**src/rtl/alu_op_queue_pkg.sv**
```systemverilog
// alu_pkg: shared widths, instruction/response packing and stage states.
package alu_pkg;

  localparam int OPC_W   = 3;
  localparam int SRC_W   = 4;
  localparam int RES_W   = 6;
  localparam int INSTR_W = 11;
  localparam int RESP_W  = 8;

  typedef struct packed {
    logic [OPC_W-1:0] opcode;
    logic [SRC_W-1:0] src_a;
    logic [SRC_W-1:0] src_b;
  } instr_t;

  typedef struct packed {
    logic [RES_W-1:0] alu_out;
    logic             overflow;
    logic             zero;
  } resp_t;

  typedef enum logic {ISS_EMPTY, ISS_LIVE} iss_state_t;
  typedef enum logic {RES_EMPTY, RES_HELD} res_state_t;

`ifdef ALU_QUEUE_STATS_EN
  function automatic logic [7:0] sat_inc(input logic [7:0] v);
    return (v == '1) ? v : v + 8'd1;
  endfunction
`endif

endpackage

```
**src/rtl/alu_op_fifo.sv**
```systemverilog
// alu_op_fifo: DEPTH-entry instruction FIFO with flush and occupancy count.
// Caller guarantees push only when not full and pop only when not empty.
module alu_op_fifo
  import alu_pkg::*;
#(
  parameter int DEPTH = 8,
  parameter int PTR_W = 3
) (
  input  logic           clk,
  input  logic           reset,
  input  logic           flush,
  input  logic           push,
  input  logic           pop,
  input  instr_t         wr_data,
  output instr_t         rd_data,
  output logic [PTR_W:0] count
);

  instr_t           mem [DEPTH];
  logic [PTR_W-1:0] wr_ptr;
  logic [PTR_W-1:0] rd_ptr;

  assign rd_data = mem[rd_ptr];

  always_ff @(posedge clk) begin
    if (push) begin
      mem[wr_ptr] <= wr_data;
    end
  end

  always_ff @(posedge clk or posedge reset) begin
    if (reset) begin
      wr_ptr <= '0;
      rd_ptr <= '0;
      count  <= '0;
    end else if (flush) begin
      wr_ptr <= '0;
      rd_ptr <= '0;
      count  <= '0;
    end else begin
      if (push) begin
        wr_ptr <= wr_ptr + 1'b1;
      end
      if (pop) begin
        rd_ptr <= rd_ptr + 1'b1;
      end
      case ({push, pop})
        2'b10:   count <= count + 1'b1;
        2'b01:   count <= count - 1'b1;
        default: count <= count;
      endcase
    end
  end

endmodule

```
**src/rtl/alu_op_queue.sv**
```systemverilog
// alu_op_queue: instruction queue feeding a combinational ALU, with an issue
// register and a result register. Optional stats counters: ALU_QUEUE_STATS_EN.
module alu_op_queue
  import alu_pkg::*;
#(
  parameter int DEPTH = 8,
  parameter int PTR_W = 3
) (
  input  logic               clk,
  input  logic               reset,
  input  logic               flush,
  input  logic               in_valid,
  output logic               in_ready,
  input  logic [INSTR_W-1:0] in_data,
  output logic [OPC_W-1:0]   opcode,
  output logic [SRC_W-1:0]   src_a,
  output logic [SRC_W-1:0]   src_b,
  output logic               iss_valid,
  input  logic [RES_W-1:0]   alu_out,
  input  logic               overflow,
  input  logic               zero,
  output logic               res_valid,
  input  logic               res_ready,
  output logic [RESP_W-1:0]  res_data,
  output logic [PTR_W:0]     count
`ifdef ALU_QUEUE_STATS_EN
  ,
  output logic [7:0]         ovf_cnt,
  output logic [7:0]         zero_cnt
`endif
);

  localparam logic [PTR_W:0] FULL_CNT = (PTR_W+1)'(DEPTH);

  iss_state_t iss_state, iss_next;
  res_state_t res_state, res_next;
  instr_t     head;
  resp_t      resp;
  logic       push, pop, iss_load, res_load;

  assign in_ready  = (count != FULL_CNT);
  assign iss_valid = (iss_state == ISS_LIVE);
  assign res_valid = (res_state == RES_HELD);
  assign res_load  = iss_valid && (!res_valid || res_ready);
  assign iss_load  = (count != '0) && (!iss_valid || res_load);
  assign push      = in_valid && in_ready && !flush;
  assign pop       = iss_load && !flush;
  assign resp      = '{alu_out: alu_out, overflow: overflow, zero: zero};

  alu_op_fifo #(
    .DEPTH (DEPTH),
    .PTR_W (PTR_W)
  ) u_fifo (
    .clk     (clk),
    .reset   (reset),
    .flush   (flush),
    .push    (push),
    .pop     (pop),
    .wr_data (instr_t'(in_data)),
    .rd_data (head),
    .count   (count)
  );

  always_ff @(posedge clk or posedge reset) begin
    if (reset) begin
      iss_state <= ISS_EMPTY;
      res_state <= RES_EMPTY;
    end else begin
      iss_state <= iss_next;
      res_state <= res_next;
    end
  end

  always_comb begin
    iss_next = iss_state;
    res_next = res_state;
    if (flush) begin
      iss_next = ISS_EMPTY;
      res_next = RES_EMPTY;
    end else begin
      if (iss_load) begin
        iss_next = ISS_LIVE;
      end else if (res_load) begin
        iss_next = ISS_EMPTY;
      end
      if (res_load) begin
        res_next = RES_HELD;
      end else if (res_valid && res_ready) begin
        res_next = RES_EMPTY;
      end
    end
  end

  // Data registers only; flush leaves their contents as-is.
  always_ff @(posedge clk or posedge reset) begin
    if (reset) begin
      opcode   <= '0;
      src_a    <= '0;
      src_b    <= '0;
      res_data <= '0;
    end else if (!flush) begin
      if (iss_load) begin
        opcode <= head.opcode;
        src_a  <= head.src_a;
        src_b  <= head.src_b;
      end
      if (res_load) begin
        res_data <= resp;
      end
    end
  end

`ifdef ALU_QUEUE_STATS_EN
  always_ff @(posedge clk or posedge reset) begin
    if (reset) begin
      ovf_cnt  <= '0;
      zero_cnt <= '0;
    end else if (flush) begin
      ovf_cnt  <= '0;
      zero_cnt <= '0;
    end else if (res_load) begin
      if (overflow) begin
        ovf_cnt <= sat_inc(ovf_cnt);
      end
      if (zero) begin
        zero_cnt <= sat_inc(zero_cnt);
      end
    end
  end
`endif

endmodule

```
**config.mk**
```make
export PLATFORM = asap7
export DESIGN_NAME = alu_op_queue
export DESIGN_NICKNAME = d
export VERILOG_FILES = /design/src/rtl/alu_op_queue_pkg.sv /design/src/rtl/alu_op_fifo.sv /design/src/rtl/alu_op_queue.sv
export SDC_FILE = /design/constraint.sdc
export NUM_CORES = 1
export LEC_CHECK = 0
export ABC_AREA = 0
export BUFFER_PORTS_ARGS = -buffer_cell BUFx4_ASAP7_75t_R
export CAP_MARGIN = 10
export CORE_UTILIZATION = 60
export CORNER = BC
export CTS_CLUSTER_SIZE = 30
export DETAILED_ROUTE_END_ITERATION = 7
export PLACE_DENSITY = 0.9
export SLEW_MARGIN = 30
export SYNTH_ARGS = -nofsm -noshare
export SYNTH_HDL_FRONTEND = slang
export SYNTH_SLANG_ARGS = --single-unit
```
**constraint.sdc**
```tcl
# times in ps, capacitances in fF
create_clock -name clk -period 590 [get_ports clk]
set_input_delay 59 -clock clk [delete_from_list [all_inputs] [get_ports clk]]
set_output_delay 59 -clock clk [all_outputs]
set_load 0.5 [all_outputs]
```
# == Word-level counts from Yosys, hierarchy flattened ==
# Memory sizes are Yosys's and may differ from the RTL's. A register that Yosys moved wholly into a read port is not among the register bits.
# Index checks and enable logic that the tools add are counted.
# word_totals
mem_bits_rw,88
latch_bits,0
n_memories,1
reg_bits,20
word_cells,48
mem_bits_ro,0
# classes
bitwise_logic,1
eq_ne,3
magnitude_cmp,0
div,0
n_reduce_logical,19
shifts,0
addsub,4
n_mux,14
multipliers,0
# memory_table
name,words,width,rd,rd_ports_with_merged_regs,write_ports,line_no,text
u_fifo.mem,8,11,1,1,1,alu_op_fifo.sv:19,instr_t mem [DEPTH];
# op_table
op,n
2-to-1 mux 3 bit,4
nonzero test 3 bit,3
2-to-1 mux 1 bit,8
case mux 4 bit (2 select lines),1
"adder 3 x 1 -> 3 bit, second input constant",2
logical AND 1 bit,6
"adder 4 x 1 -> 4 bit, second input constant",1
2-to-1 mux 4 bit,1
"!= test 4 bit, second input constant",1
AND reduction 2 bit,2
nonzero test 2 bit,2
nonzero test 4 bit,1
"subtractor 4 x 1 -> 4 bit, second input constant",1
logical NOT 1 bit,3
"== test 2 x 1 -> 1 bit, second input constant",1
"== test 2 bit, second input constant",1
logical OR 1 bit,2
NOT 1 bit,1

# == Logic depth before layout (Yosys ltp) ==
# Gate-level depths: netlist (run 1).
# logic_depth
depth_word,9
depth_mapped,10
depth_no_buf,8

# == Hierarchy ==
# Synthesis (run 1) repeated with hierarchy kept, for this count alone.
# hier_totals
cells_unflattened,624
hier_area_um2,83.820
# modules_own_cells
mod,area_each_um2,n_inst,seq_area_each_um2,cells_per_inst
alu_op_fifo,68.424,1,29.452,522
alu_op_queue,15.396,1,7.961,102

# == Least setup slack after synthesis (run 1) ==
# OpenSTA, ideal clock, no wires.
# synth_timing
kind,in2reg
start,input port res_ready
end,register u_fifo.count[2]
arrival_ps,262.4
n_path_buf,2
slack_ps,321.2
path_stages,10
path_cell_list,OR3x2 OA211x2 BUFx6f BUFx12f AND2x2 FAx1 INVx1 AND4x1 AO21x1 OR5x1
# synth_via
elab_chain_cells,8
elab_cells_between_ends,10
cone_classes,2 x eq/ne; 2 x mux; 6 x reduce/logical
# synth_rtl
element,line_no,text
"start, declared",alu_op_queue.sv:23,"input logic res_ready,"
logical OR 1 bit *,alu_op_queue.sv:44,assign res_load = iss_valid && (!res_valid || res_ready);
logical AND 1 bit *,alu_op_queue.sv:44,
logical OR 1 bit *,alu_op_queue.sv:45,assign iss_load = (count != '0) && (!iss_valid || res_load);
logical AND 1 bit *,alu_op_queue.sv:45,
logical AND 1 bit *,alu_op_queue.sv:47,assign pop = iss_load && !flush;
== test 2 x 1 -> 1 bit or == test 2 bit (tied branches),alu_op_fifo.sv:47,"case ({push, pop})"
case mux 4 bit (2 select lines),alu_op_fifo.sv:47,
2-to-1 mux 4 bit,alu_op_fifo.sv:36,end else if (flush) begin
"end signal, assigned",alu_op_fifo.sv:48,2'b10: count <= count + 1'b1;
"end signal, assigned",alu_op_fifo.sv:49,2'b01: count <= count - 1'b1;
"end signal, assigned",alu_op_fifo.sv:50,default: count <= count;
"end, declared",alu_op_fifo.sv:16,output logic [PTR_W:0] count
# Mark *: on every way between the ends. The rest lies on a longest branch, timed or not.
# A chain may end at the register's enable or synchronous reset.

# == Final worst setup path (run 1) ==
# layout_timing
start,"register res_state, in the netlist res_valid"
end,register u_fifo.count[2]
# layout_via
elab_chain_cells,9
elab_cells_between_ends,11
cone_classes,2 x eq/ne; 2 x mux; 7 x reduce/logical
# layout_rtl
element,line_no,text
"start, declared",alu_op_queue.sv:36,"res_state_t res_state, res_next;"
"start signal, assigned",alu_op_queue.sv:70,res_state <= res_next;
logical NOT 1 bit *,alu_op_queue.sv:44,
logical OR 1 bit *,alu_op_queue.sv:44,
logical AND 1 bit *,alu_op_queue.sv:44,
logical OR 1 bit *,alu_op_queue.sv:45,
logical AND 1 bit *,alu_op_queue.sv:45,
logical AND 1 bit *,alu_op_queue.sv:47,
== test 2 x 1 -> 1 bit or == test 2 bit (tied branches),alu_op_fifo.sv:47,
case mux 4 bit (2 select lines),alu_op_fifo.sv:47,
2-to-1 mux 4 bit,alu_op_fifo.sv:36,
# Marked as above.

==> out/qor.yml, run 1 <==
final.setup.tns_ps: 0
cp.required_ps: 644
power_density_nw_per_um2: 12400
wl_per_cell_um: 1.93
die_w_um: 14.0
ys_async_sr_fraction: 0.261
ys_ff_latch: 119
drt-vias-per-instance: 7.23
ioPinCount: 50
grt_max_degree: 92
regArea_um2: 37.4
p_leak_nw: 57.4
finClkSkew_ps: 4.19
cp-end-kind: "register"
grt_pass1_vias: 5539
portBuffers: 49
yosys-top-cells-count: "INVx1, AND3x1, DFFHQNx1"
grt_pass1_wl_um: 2630
cts_sinks: 119
start_kind: "register"
hold_violations: 0
gr-total-overflow: 0
worst_path_max_delay_cell: "OA211x2"
syn_inst: 692
dpl.hpwl_um: 1070
hold_path_class: "in -> reg"
nFillCells: 664
min_period_over_period: 0.515
fp.dieH_um: 14.0
drt_wl_total_um: 1600
netlist_area_um2: 86.4
worstSetupPathType: "reg -> reg"
syn_area_per_cell_um2: 0.125
antenna_left: 0
status: "complete, no violations"
synth-simple-area-share: 0.226
cts_root_buf: "BUFx4"
n_antenna_cell: 0
worstPathArrival_ps: 358
cts_buffer_depth: 2
slew_viol_final: 0
synth_ff_type: "DFFHQNx1"
clkTransAtPathRegs_ps: 10
start_util: 0.609
num-nets-final: 757
multi_input_area_um2: 38.6
gp_congestion: 0.561
fin_crit_ps: 304
cts_hold_buf: 0
synth.area.top_cells: "DFFHQNx1, DFFASRHQNx1, AND3x1"
core-area_um2: 142
vias: 6002
synth_xor_area_frac: 0.00743
rows: 44
track_usage: 0.103
cts_max_level: 4
yosysTopAreaCell: "DFFHQNx1"
path_cells: "OR3x2 -> OA211x2 -> AND2x2 -> FAx1 -> INVx1 -> AND4x1 -> AO21x1 -> OR5x1"
fmax_mhz: 3290
power_mw: 1.18
insertion_delay_ps: 62
yosys.area_share.adder: 0.00236
first_pass_iters: 4
synth_compound_area_frac: 0.211
report.final.setup_viol: 0
synth_comb_area_leader: "simple AND/OR/NAND/NOR gates"
yosys_warnings: 1
cts.repair.resized: 0
areaGrowthSynthToFinish_pct: 10.1
post-cts-setup-buffers: 0
die_area_um2: 196
drc: 0
drt_iter0_drc: 169
synth_most_common_cell: "INVx1"
slew-limit-headroom: 0.426
cp_num_buf_inv: 1
cpPeakStageDelay_ps: 63
worst_pin_slew_ps: 184
cts-buffers-inserted: 17
cap_violations: 0
cts_tree: "built"
rsz0062_at_grt: "false"
critPathTopFamily: "simple AND/OR/NAND/NOR gates"
crit_fanout: 25
ys_seq_area_frac: 0.433
synth_top_area_frac: 0.297
layout-drive-gt1-share: 0.239
ir_drop_mv: 2.94
yosys.cell_types.count: 33
==> flip-flops by register name, summed over array words and instances (netlist names) <==
register and cells:
res_data 8, u_fifo.mem 88, res_valid 1, u_fifo.count 4
src_b 4, iss_valid 1, src_a 4, u_fifo.wr_ptr 3
u_fifo.rd_ptr 3, opcode 3
==> worst paths after layout <==
path                            slack (ps)  depth (start not counted)             start          endpoint
worst max-delay path                   286                          8         res_valid   u_fifo.count[2]
worst min-delay path                    10                          2             flush         iss_valid
worst max register to register         286                          8         res_valid   u_fifo.count[2]
worst min register to register          45                          2  u_fifo.mem[1][7]  u_fifo.mem[1][7]
max in group asynchronous              509                          2             reset         opcode[0]
min in group asynchronous               51                          2             reset          src_b[1]
==> final cells by class <==
class,instances,share of cell area
Clock buffer,25,0.0463
Clock inverter,4,0.00276
Inverter,122,0.0563
Multi-Input combinational cell,391,0.406
Sequential cell,119,0.393
Tap cell,88,0.0270
Tie cell,31,0.0143
Timing Repair Buffer,50,0.0541
==> stage by stage <==
| step | utilization | hold WS, ps | cells | area (um2) | setup WS, ps |
|---|---|---|---|---|---|
| floorplan | - | 43.4 | 722 | 87.7 | 321 |
| global placement | 0.638 | 44.2 | 801 | 90.5 | 275 |
| detailed placement | 0.638 | 44.3 | 801 | 90.5 | 269 |
| CTS | 0.671 | 8.68 | 830 | 95.1 | 288 |
| global route | 0.671 | 7.44 | 830 | 95.1 | 279 |
| finish | 0.671 | 10.1 | 830 | 95.1 | 286 |
==> logic make-up after synthesis <==
logic type / Yosys count
AOI/OAI and AO/OA: 169
xor gates and xnor gates: 4
adders and majority gates: 1
buffers and inverters: 181
DFF: 119
other: 1
and+or+nand+nor: 217
==> routing by layer <==
layer	vias up	global-route usage	wire length, um
M7	-	0	0
M6	0	0	0
M5	0	0.0240	26
M4	36	0.0307	226
M3	484	0.203	775
M2	3159	0.247	574
M1	2323	-	-
==> report_power, final <==
group	internal, mW	leakage [nW]	switching (mW)
clock network	0.204	4.22	0.121
registers	0.395	17.7	0.0502
logic	0.221	35.5	0.184
==> placed cells by master, fill, tap and decap left out, types with 3 or more instances in the layout <==
master,Yosys,layout
INVx1,121,122
AND3x1,93,93
DFFHQNx1,88,88
AO21x1,83,83
NAND2x1,61,61
BUFx4,0,50
OA211x2,48,48
DFFASRHQNx1,31,31
TIEHIx1,1,31
OR3x1,23,23
BUFx10,0,16
NOR2x1,15,15
OA21x2,13,13
AO31x2,11,11
AO21x2,9,9
AND4x1,6,6
AND2x2,6,6
XNOR2x2,4,4
OAI21x1,3,3
AND3x2,3,3
BUFx2,40,3
BUFx4f,1,3
INVx3,0,3
Power figures use the tool's default switching activity.
==> inputs of run 2 (changes only) <==
clock period = 285 ps   (was 590 ps; I/O delays follow)
==> run 2 against run 1 <==
First-iteration DRC count up 30%. Sequential share of layout area decreased by 1.3 points. Critical path type unchanged. Clock power grew 110%. Core utilization rose by 2.3 points. Count of clock-buffer cells in the layout rose by 5. Largest cell class unchanged.
==> out/qor.yml, run 2 (synthesis results as in run 1) <==
hold_violations: 0  # unchanged
drt-vias-per-instance: 7.20  # was 7.23
cts_tree: "built"  # unchanged
m2_length_um: 590  # was 574 um
worst_path_max_delay_cell: "DFFASRHQNx1"  # was OA211x2
portBuffers: 49  # unchanged
cts_max_level: 4  # unchanged
insertion_delay_ps: 61  # was 62 ps
power_density_nw_per_um2: 25000  # was 12,400 nW/um2
dpl.hpwl_um: 1120  # was 1070 um
p_leak_nw: 59.6  # was 57.4 nW
min_period_over_period: 0.884  # was 0.515
slew_viol_final: 0  # unchanged
antenna_left: 0  # unchanged
worstSetupPathType: "reg -> reg"  # unchanged
start_kind: "register"  # unchanged
areaGrowthSynthToFinish_pct: 13.9  # was 10.1%
start_util: 0.609  # unchanged
crit_cells: 8  # unchanged
cts_root_buf: "BUFx4"  # unchanged
min-delay-start: "in_data[1]"  # was flush
cp.required_ps: 339  # was 644 ps
worst_pin_slew_ps: 202  # was 184 ps
multi_input_area_um2: 38.6  # unchanged
die_w_um: 14.0  # unchanged
setup_slack_ps: 33.2  # was 286 ps
regArea_um2: 37.4  # unchanged
largest_reg_flops: 88  # unchanged
num-nets-final: 797  # was 757
rsz0062_at_grt: "false"  # unchanged
n_antenna_cell: 0  # unchanged
cap_violations: 0  # unchanged
status: "complete, no violations"  # unchanged
final.setup.tns_ps: 0  # unchanged
m4_length_um: 245  # was 226 um
grt_max_degree: 48  # was 92
crit_fanout: 5  # was 25
dp_slack_ps: 41.0  # was 269 ps
first_pass_iters: 4  # unchanged
final_cell_mix: "INVx1, AND3x1, DFFHQNx1"  # unchanged
cts-buffers-inserted: 17  # unchanged
path_cells: "OR3x2 -> OA211x2 -> AND2x2 -> FAx1 -> INVx1 -> AND4x1 -> AO21x1 -> OR5x1"  # unchanged
cpPeakStageDelay_ps: 54  # was 63 ps
report.final.setup_viol: 0  # unchanged
drt_iter0_drc: 219  # was 169
grt_pass1_wl_um: 2720  # was 2630 um
hold_path_class: "in -> reg"  # unchanged
final_util: 0.694  # was 0.671
fmax_mhz: 3970  # was 3290 MHz
r2r_cells: 8  # unchanged
dp.cells: 810  # was 801
cp_num_buf_inv: 1  # unchanged
drc: 0  # unchanged
track_usage: 0.108  # was 0.103
dr_wl_m3_um: 812  # was 775 um
rows: 44  # unchanged
top_regs: "u_fifo.mem x88, res_data x8"  # unchanged
cp-end-kind: "register"  # unchanged
ir_drop_mv: 7.00  # was 2.94 mV
ioPinCount: 50  # unchanged
die_area_um2: 196  # unchanged
whs_ps: 7.80  # was 10.1 ps
gp_congestion: 0.570  # was 0.561
slew-limit-headroom: 0.369  # was 0.426
critPathTopFamily: "simple AND/OR/NAND/NOR gates"  # unchanged
regMostFlops: "u_fifo.mem"  # unchanged
layout.cells.most_common: "INVx1"  # unchanged
cp-startpoint: "res_valid"  # unchanged
final_cells: 872  # was 830
final_area_um2: 98.4  # was 95.1 um2
drt_wl_total_um: 1680  # was 1600 um
cts_buffer_depth: 2  # unchanged
core-area_um2: 142  # unchanged
place_area_um2: 91.2  # was 90.5 um2
fp.dieH_um: 14.0  # unchanged
vias: 6282  # was 6,002
layout-drive-gt1-share: 0.281  # was 0.239
nFillCells: 605  # was 664
min_path_cells: 3  # was 2
gr-total-overflow: 0  # unchanged
finClkSkew_ps: 3.34  # was 4.19 ps
cts_sinks: 119  # unchanged
clkTransAtPathRegs_ps: 10  # about the same
grt_pass1_vias: 5713  # was 5,539
worstPathArrival_ps: 306  # was 358 ps
wl_per_cell_um: 1.93  # about the same
timing.rr.start: "res_valid"  # unchanged
fin_crit_ps: 252  # was 304 ps
power_mw: 2.46  # was 1.18 mW
[run 2: cell count changes in the layout (fill, tap and decap cells not counted)]
cell	change
BUFx2	+33
BUFx3	+9
BUFx4f	+4
INVx3	-2
BUFx12	-1
INVx1	-1
[run 2: where the power goes]
group / switching, mW / internal (mW) / total, mW
combinational: 0.402 / 0.461 / 0.863
clock: 0.244 / 0.437 / 0.681
sequential: 0.0967 / 0.819 / 0.915
[run 2: tightest hold or removal path, delay by kind of cell]
kind | cells | cell delay, ps
buf+inv | 2 | 31
compound gates | 1 | 18
[run 2: area by class of cell]
cell class	instances	area share
Multi-Input combinational cell	391	0.393
Sequential cell	119	0.380
Timing Repair Buffer	90	0.0833
Inverter	122	0.0544
Clock buffer	30	0.0486
Tap cell	88	0.0261
Tie cell	31	0.0138
Clock inverter	1	0.000741
[run 2: routing by layer]
layer / part of all wire / global-route usage
M3: 0.48 / 0.213
M2: 0.35 / 0.252
M4: 0.15 / 0.0315
M7: 0 / 0
M6: 0.0018 / 0
M5: 0.017 / 0.0299
[run 2: path summary, 6_finish.rpt]
check	slack (ps)	to
min in group asynchronous	22	res_data[2]
hold reg to reg	45	u_fifo.mem[5][8]
setup reg to reg	33	u_fifo.count[2]
hold / removal	8	u_fifo.mem[3][1]
setup / recovery	33	u_fifo.count[2]
max in group asynchronous	227	u_fifo.rd_ptr[1]
[run 2: what timing repair did]
item,4_1_cts,5_1_grt
hold endpoints to repair,57,0
resized for setup,0,0
hold buffers,31,0
setup buffers,0,0
==> inputs of run 3 (changes only) <==
CORE_UTILIZATION = 52   (was 60)
PLACE_DENSITY = default   (was 0.9)
PLACE_DENSITY_LB_ADDON = 0.05   (was default)
==> run 3 against run 2 <==
Final area grew 0.43%. Critical path type unchanged. Largest power group unchanged. Register-to-register slack gained 2 ps. Critical path depth unchanged.
==> out/qor.yml, run 3 (synthesis results as in run 1) <==
start_util: 0.530  # was 0.609
min_period_over_period: 0.878  # was 0.884
hold_path_class: "in -> async"  # was in -> reg
final.setup.tns_ps: 0  # unchanged
final_cell_mix: "INVx1, AND3x1, DFFHQNx1"  # unchanged
start_kind: "register"  # unchanged
power_density_nw_per_um2: 25100  # was 25,000 nW/um2
final_cells: 880  # was 872
slew-limit-headroom: 0.439  # was 0.369
rows: 47  # was 44
rsz0062_at_grt: "false"  # unchanged
ir_drop_mv: 6.26  # was 7.00 mV
fmax_mhz: 4000  # was 3970 MHz
fp.dieH_um: 14.9  # was 14.0 um
cp.required_ps: 339  # about the same
cts_tree: "built"  # unchanged
drt_wl_total_um: 1680  # unchanged
vias: 6010  # was 6,282
clkTransAtPathRegs_ps: 10  # about the same
cp-startpoint: "res_valid"  # unchanged
slew_viol_final: 0  # unchanged
grt_pass1_vias: 5646  # was 5,713
first_pass_iters: 4  # unchanged
die_w_um: 14.9  # was 14.0 um
grt_max_degree: 92  # was 48
cts_buffer_depth: 2  # unchanged
status: "complete, no violations"  # unchanged
nFillCells: 921  # was 605
largest_reg_flops: 88  # unchanged
routed.top_layer: "M7"
areaGrowthSynthToFinish_pct: 14.3  # was 13.9%
die_area_um2: 222  # was 196 um2
regMostFlops: "u_fifo.mem"  # unchanged
cts_max_level: 4  # unchanged
worst_pin_slew_ps: 180  # was 202 ps
multi_input_area_um2: 38.6  # unchanged
drc: 0  # unchanged
crit_fanout: 5  # unchanged
num-nets-final: 798  # was 797
dr_wl_m3_um: 797  # was 812 um
cp-end-kind: "register"  # unchanged
regArea_um2: 37.4  # unchanged
wl_per_cell_um: 1.91  # was 1.93 um
whs_ps: 4.93  # was 7.80 ps
hold_violations: 0  # unchanged
m4_length_um: 142  # was 245 um
worstSetupPathType: "reg -> reg"  # unchanged
insertion_delay_ps: 62  # was 61 ps
portBuffers: 49  # unchanged
antenna_left: 0  # unchanged
final_area_um2: 98.8  # was 98.4 um2
m2_length_um: 709  # was 590 um
gp_congestion: 0.585  # was 0.570
p_leak_nw: 59.8  # was 59.6 nW
drt_iter0_drc: 109  # was 219
cts-buffers-inserted: 17  # unchanged
drt-vias-per-instance: 6.83  # was 7.20
ioPinCount: 50  # unchanged
cap_violations: 0  # unchanged
grt_pass1_wl_um: 2740  # was 2720 um
dp.cells: 816  # was 810
cts_sinks: 119  # unchanged
report.final.setup_viol: 0  # unchanged
track_usage: 0.0949  # was 0.108
top_regs: "u_fifo.mem x88, res_data x8"  # unchanged
cts_root_buf: "BUFx4"  # unchanged
place_area_um2: 91.4  # was 91.2 um2
dpl.hpwl_um: 1110  # was 1120 um
worstPathArrival_ps: 304  # was 306 ps
layout.cells.most_common: "INVx1"  # unchanged
fin_crit_ps: 250  # was 252 ps
n_antenna_cell: 0  # unchanged
post-cts-setup-buffers: 0  # unchanged
gr-total-overflow: 0  # unchanged
timing.rr.start: "res_valid"  # unchanged
core-area_um2: 163  # was 142 um2
layout-drive-gt1-share: 0.280  # was 0.281
finClkSkew_ps: 5.21  # was 3.34 ps
## run 3: worst max-delay path: stages, from the launching register on
cell and delay (ps):
DFFASRHQNx1 52, OR3x2 37, OA211x2 30, AND2x2 16, FAx1 27, INVx1 18, AND4x1 17, AO21x1 15
OR5x1 30
## run 3: layout make-up
| class | count | area share |
|---|---|---|
| repair buffers | 91 | 0.0837 |
| tie cells | 31 | 0.0137 |
| inverters | 122 | 0.0542 |
| clock buffers | 30 | 0.0500 |
| flip-flops and latches | 119 | 0.379 |
| clock inverters | 2 | 0.000886 |
| multi-input cells | 391 | 0.391 |
| well taps | 94 | 0.0277 |
## run 3: per-layer routing
metal | GRT usage | vias to the layer above
M7 | 0 | -
M6 | 0 | 3
M5 | 0.0220 | 3
M4 | 0.0301 | 32
M3 | 0.183 | 285
M2 | 0.229 | 3279
M1 | - | 2408
## run 3: per-stage QoR
stage               setup WS [ps]  power [mW]  utilization
CTS                          38.0        2.48        0.606
floorplan                    20.3        1.63            -
global route                 30.1        2.56        0.606
global placement             45.2        1.76        0.561
detailed placement           40.3        1.77        0.561
finish                       34.7        2.48        0.606
## run 3: where the power goes
part,switching [mW],leakage (nW),internal [mW]
Sequential,0.0933,17.7,0.818
Combinational,0.392,37.6,0.471
Clock,0.249,4.48,0.456
## run 3: repair_timing
item / 4_1_cts / 5_1_grt
resized for setup: 0 / 0
hold buffers: 32 / 0
endpoints found under the hold margin: 93 / 0
## run 3: path summary, 6_finish.rpt
| kind | to | slack (ps) | cells after the start |
|---|---|---|---|
| worst max-delay path | u_fifo.count[2] | 35 | 8 |
| worst min-delay path | src_b[2] | 5 | 4 |
| worst max register to register | u_fifo.count[2] | 35 | 8 |
| worst min register to register | u_fifo.mem[7][3] | 45 | 2 |
| max in group asynchronous | opcode[1] | 250 | 4 |
| min in group clk | u_fifo.mem[3][1] | 7 | 3 |
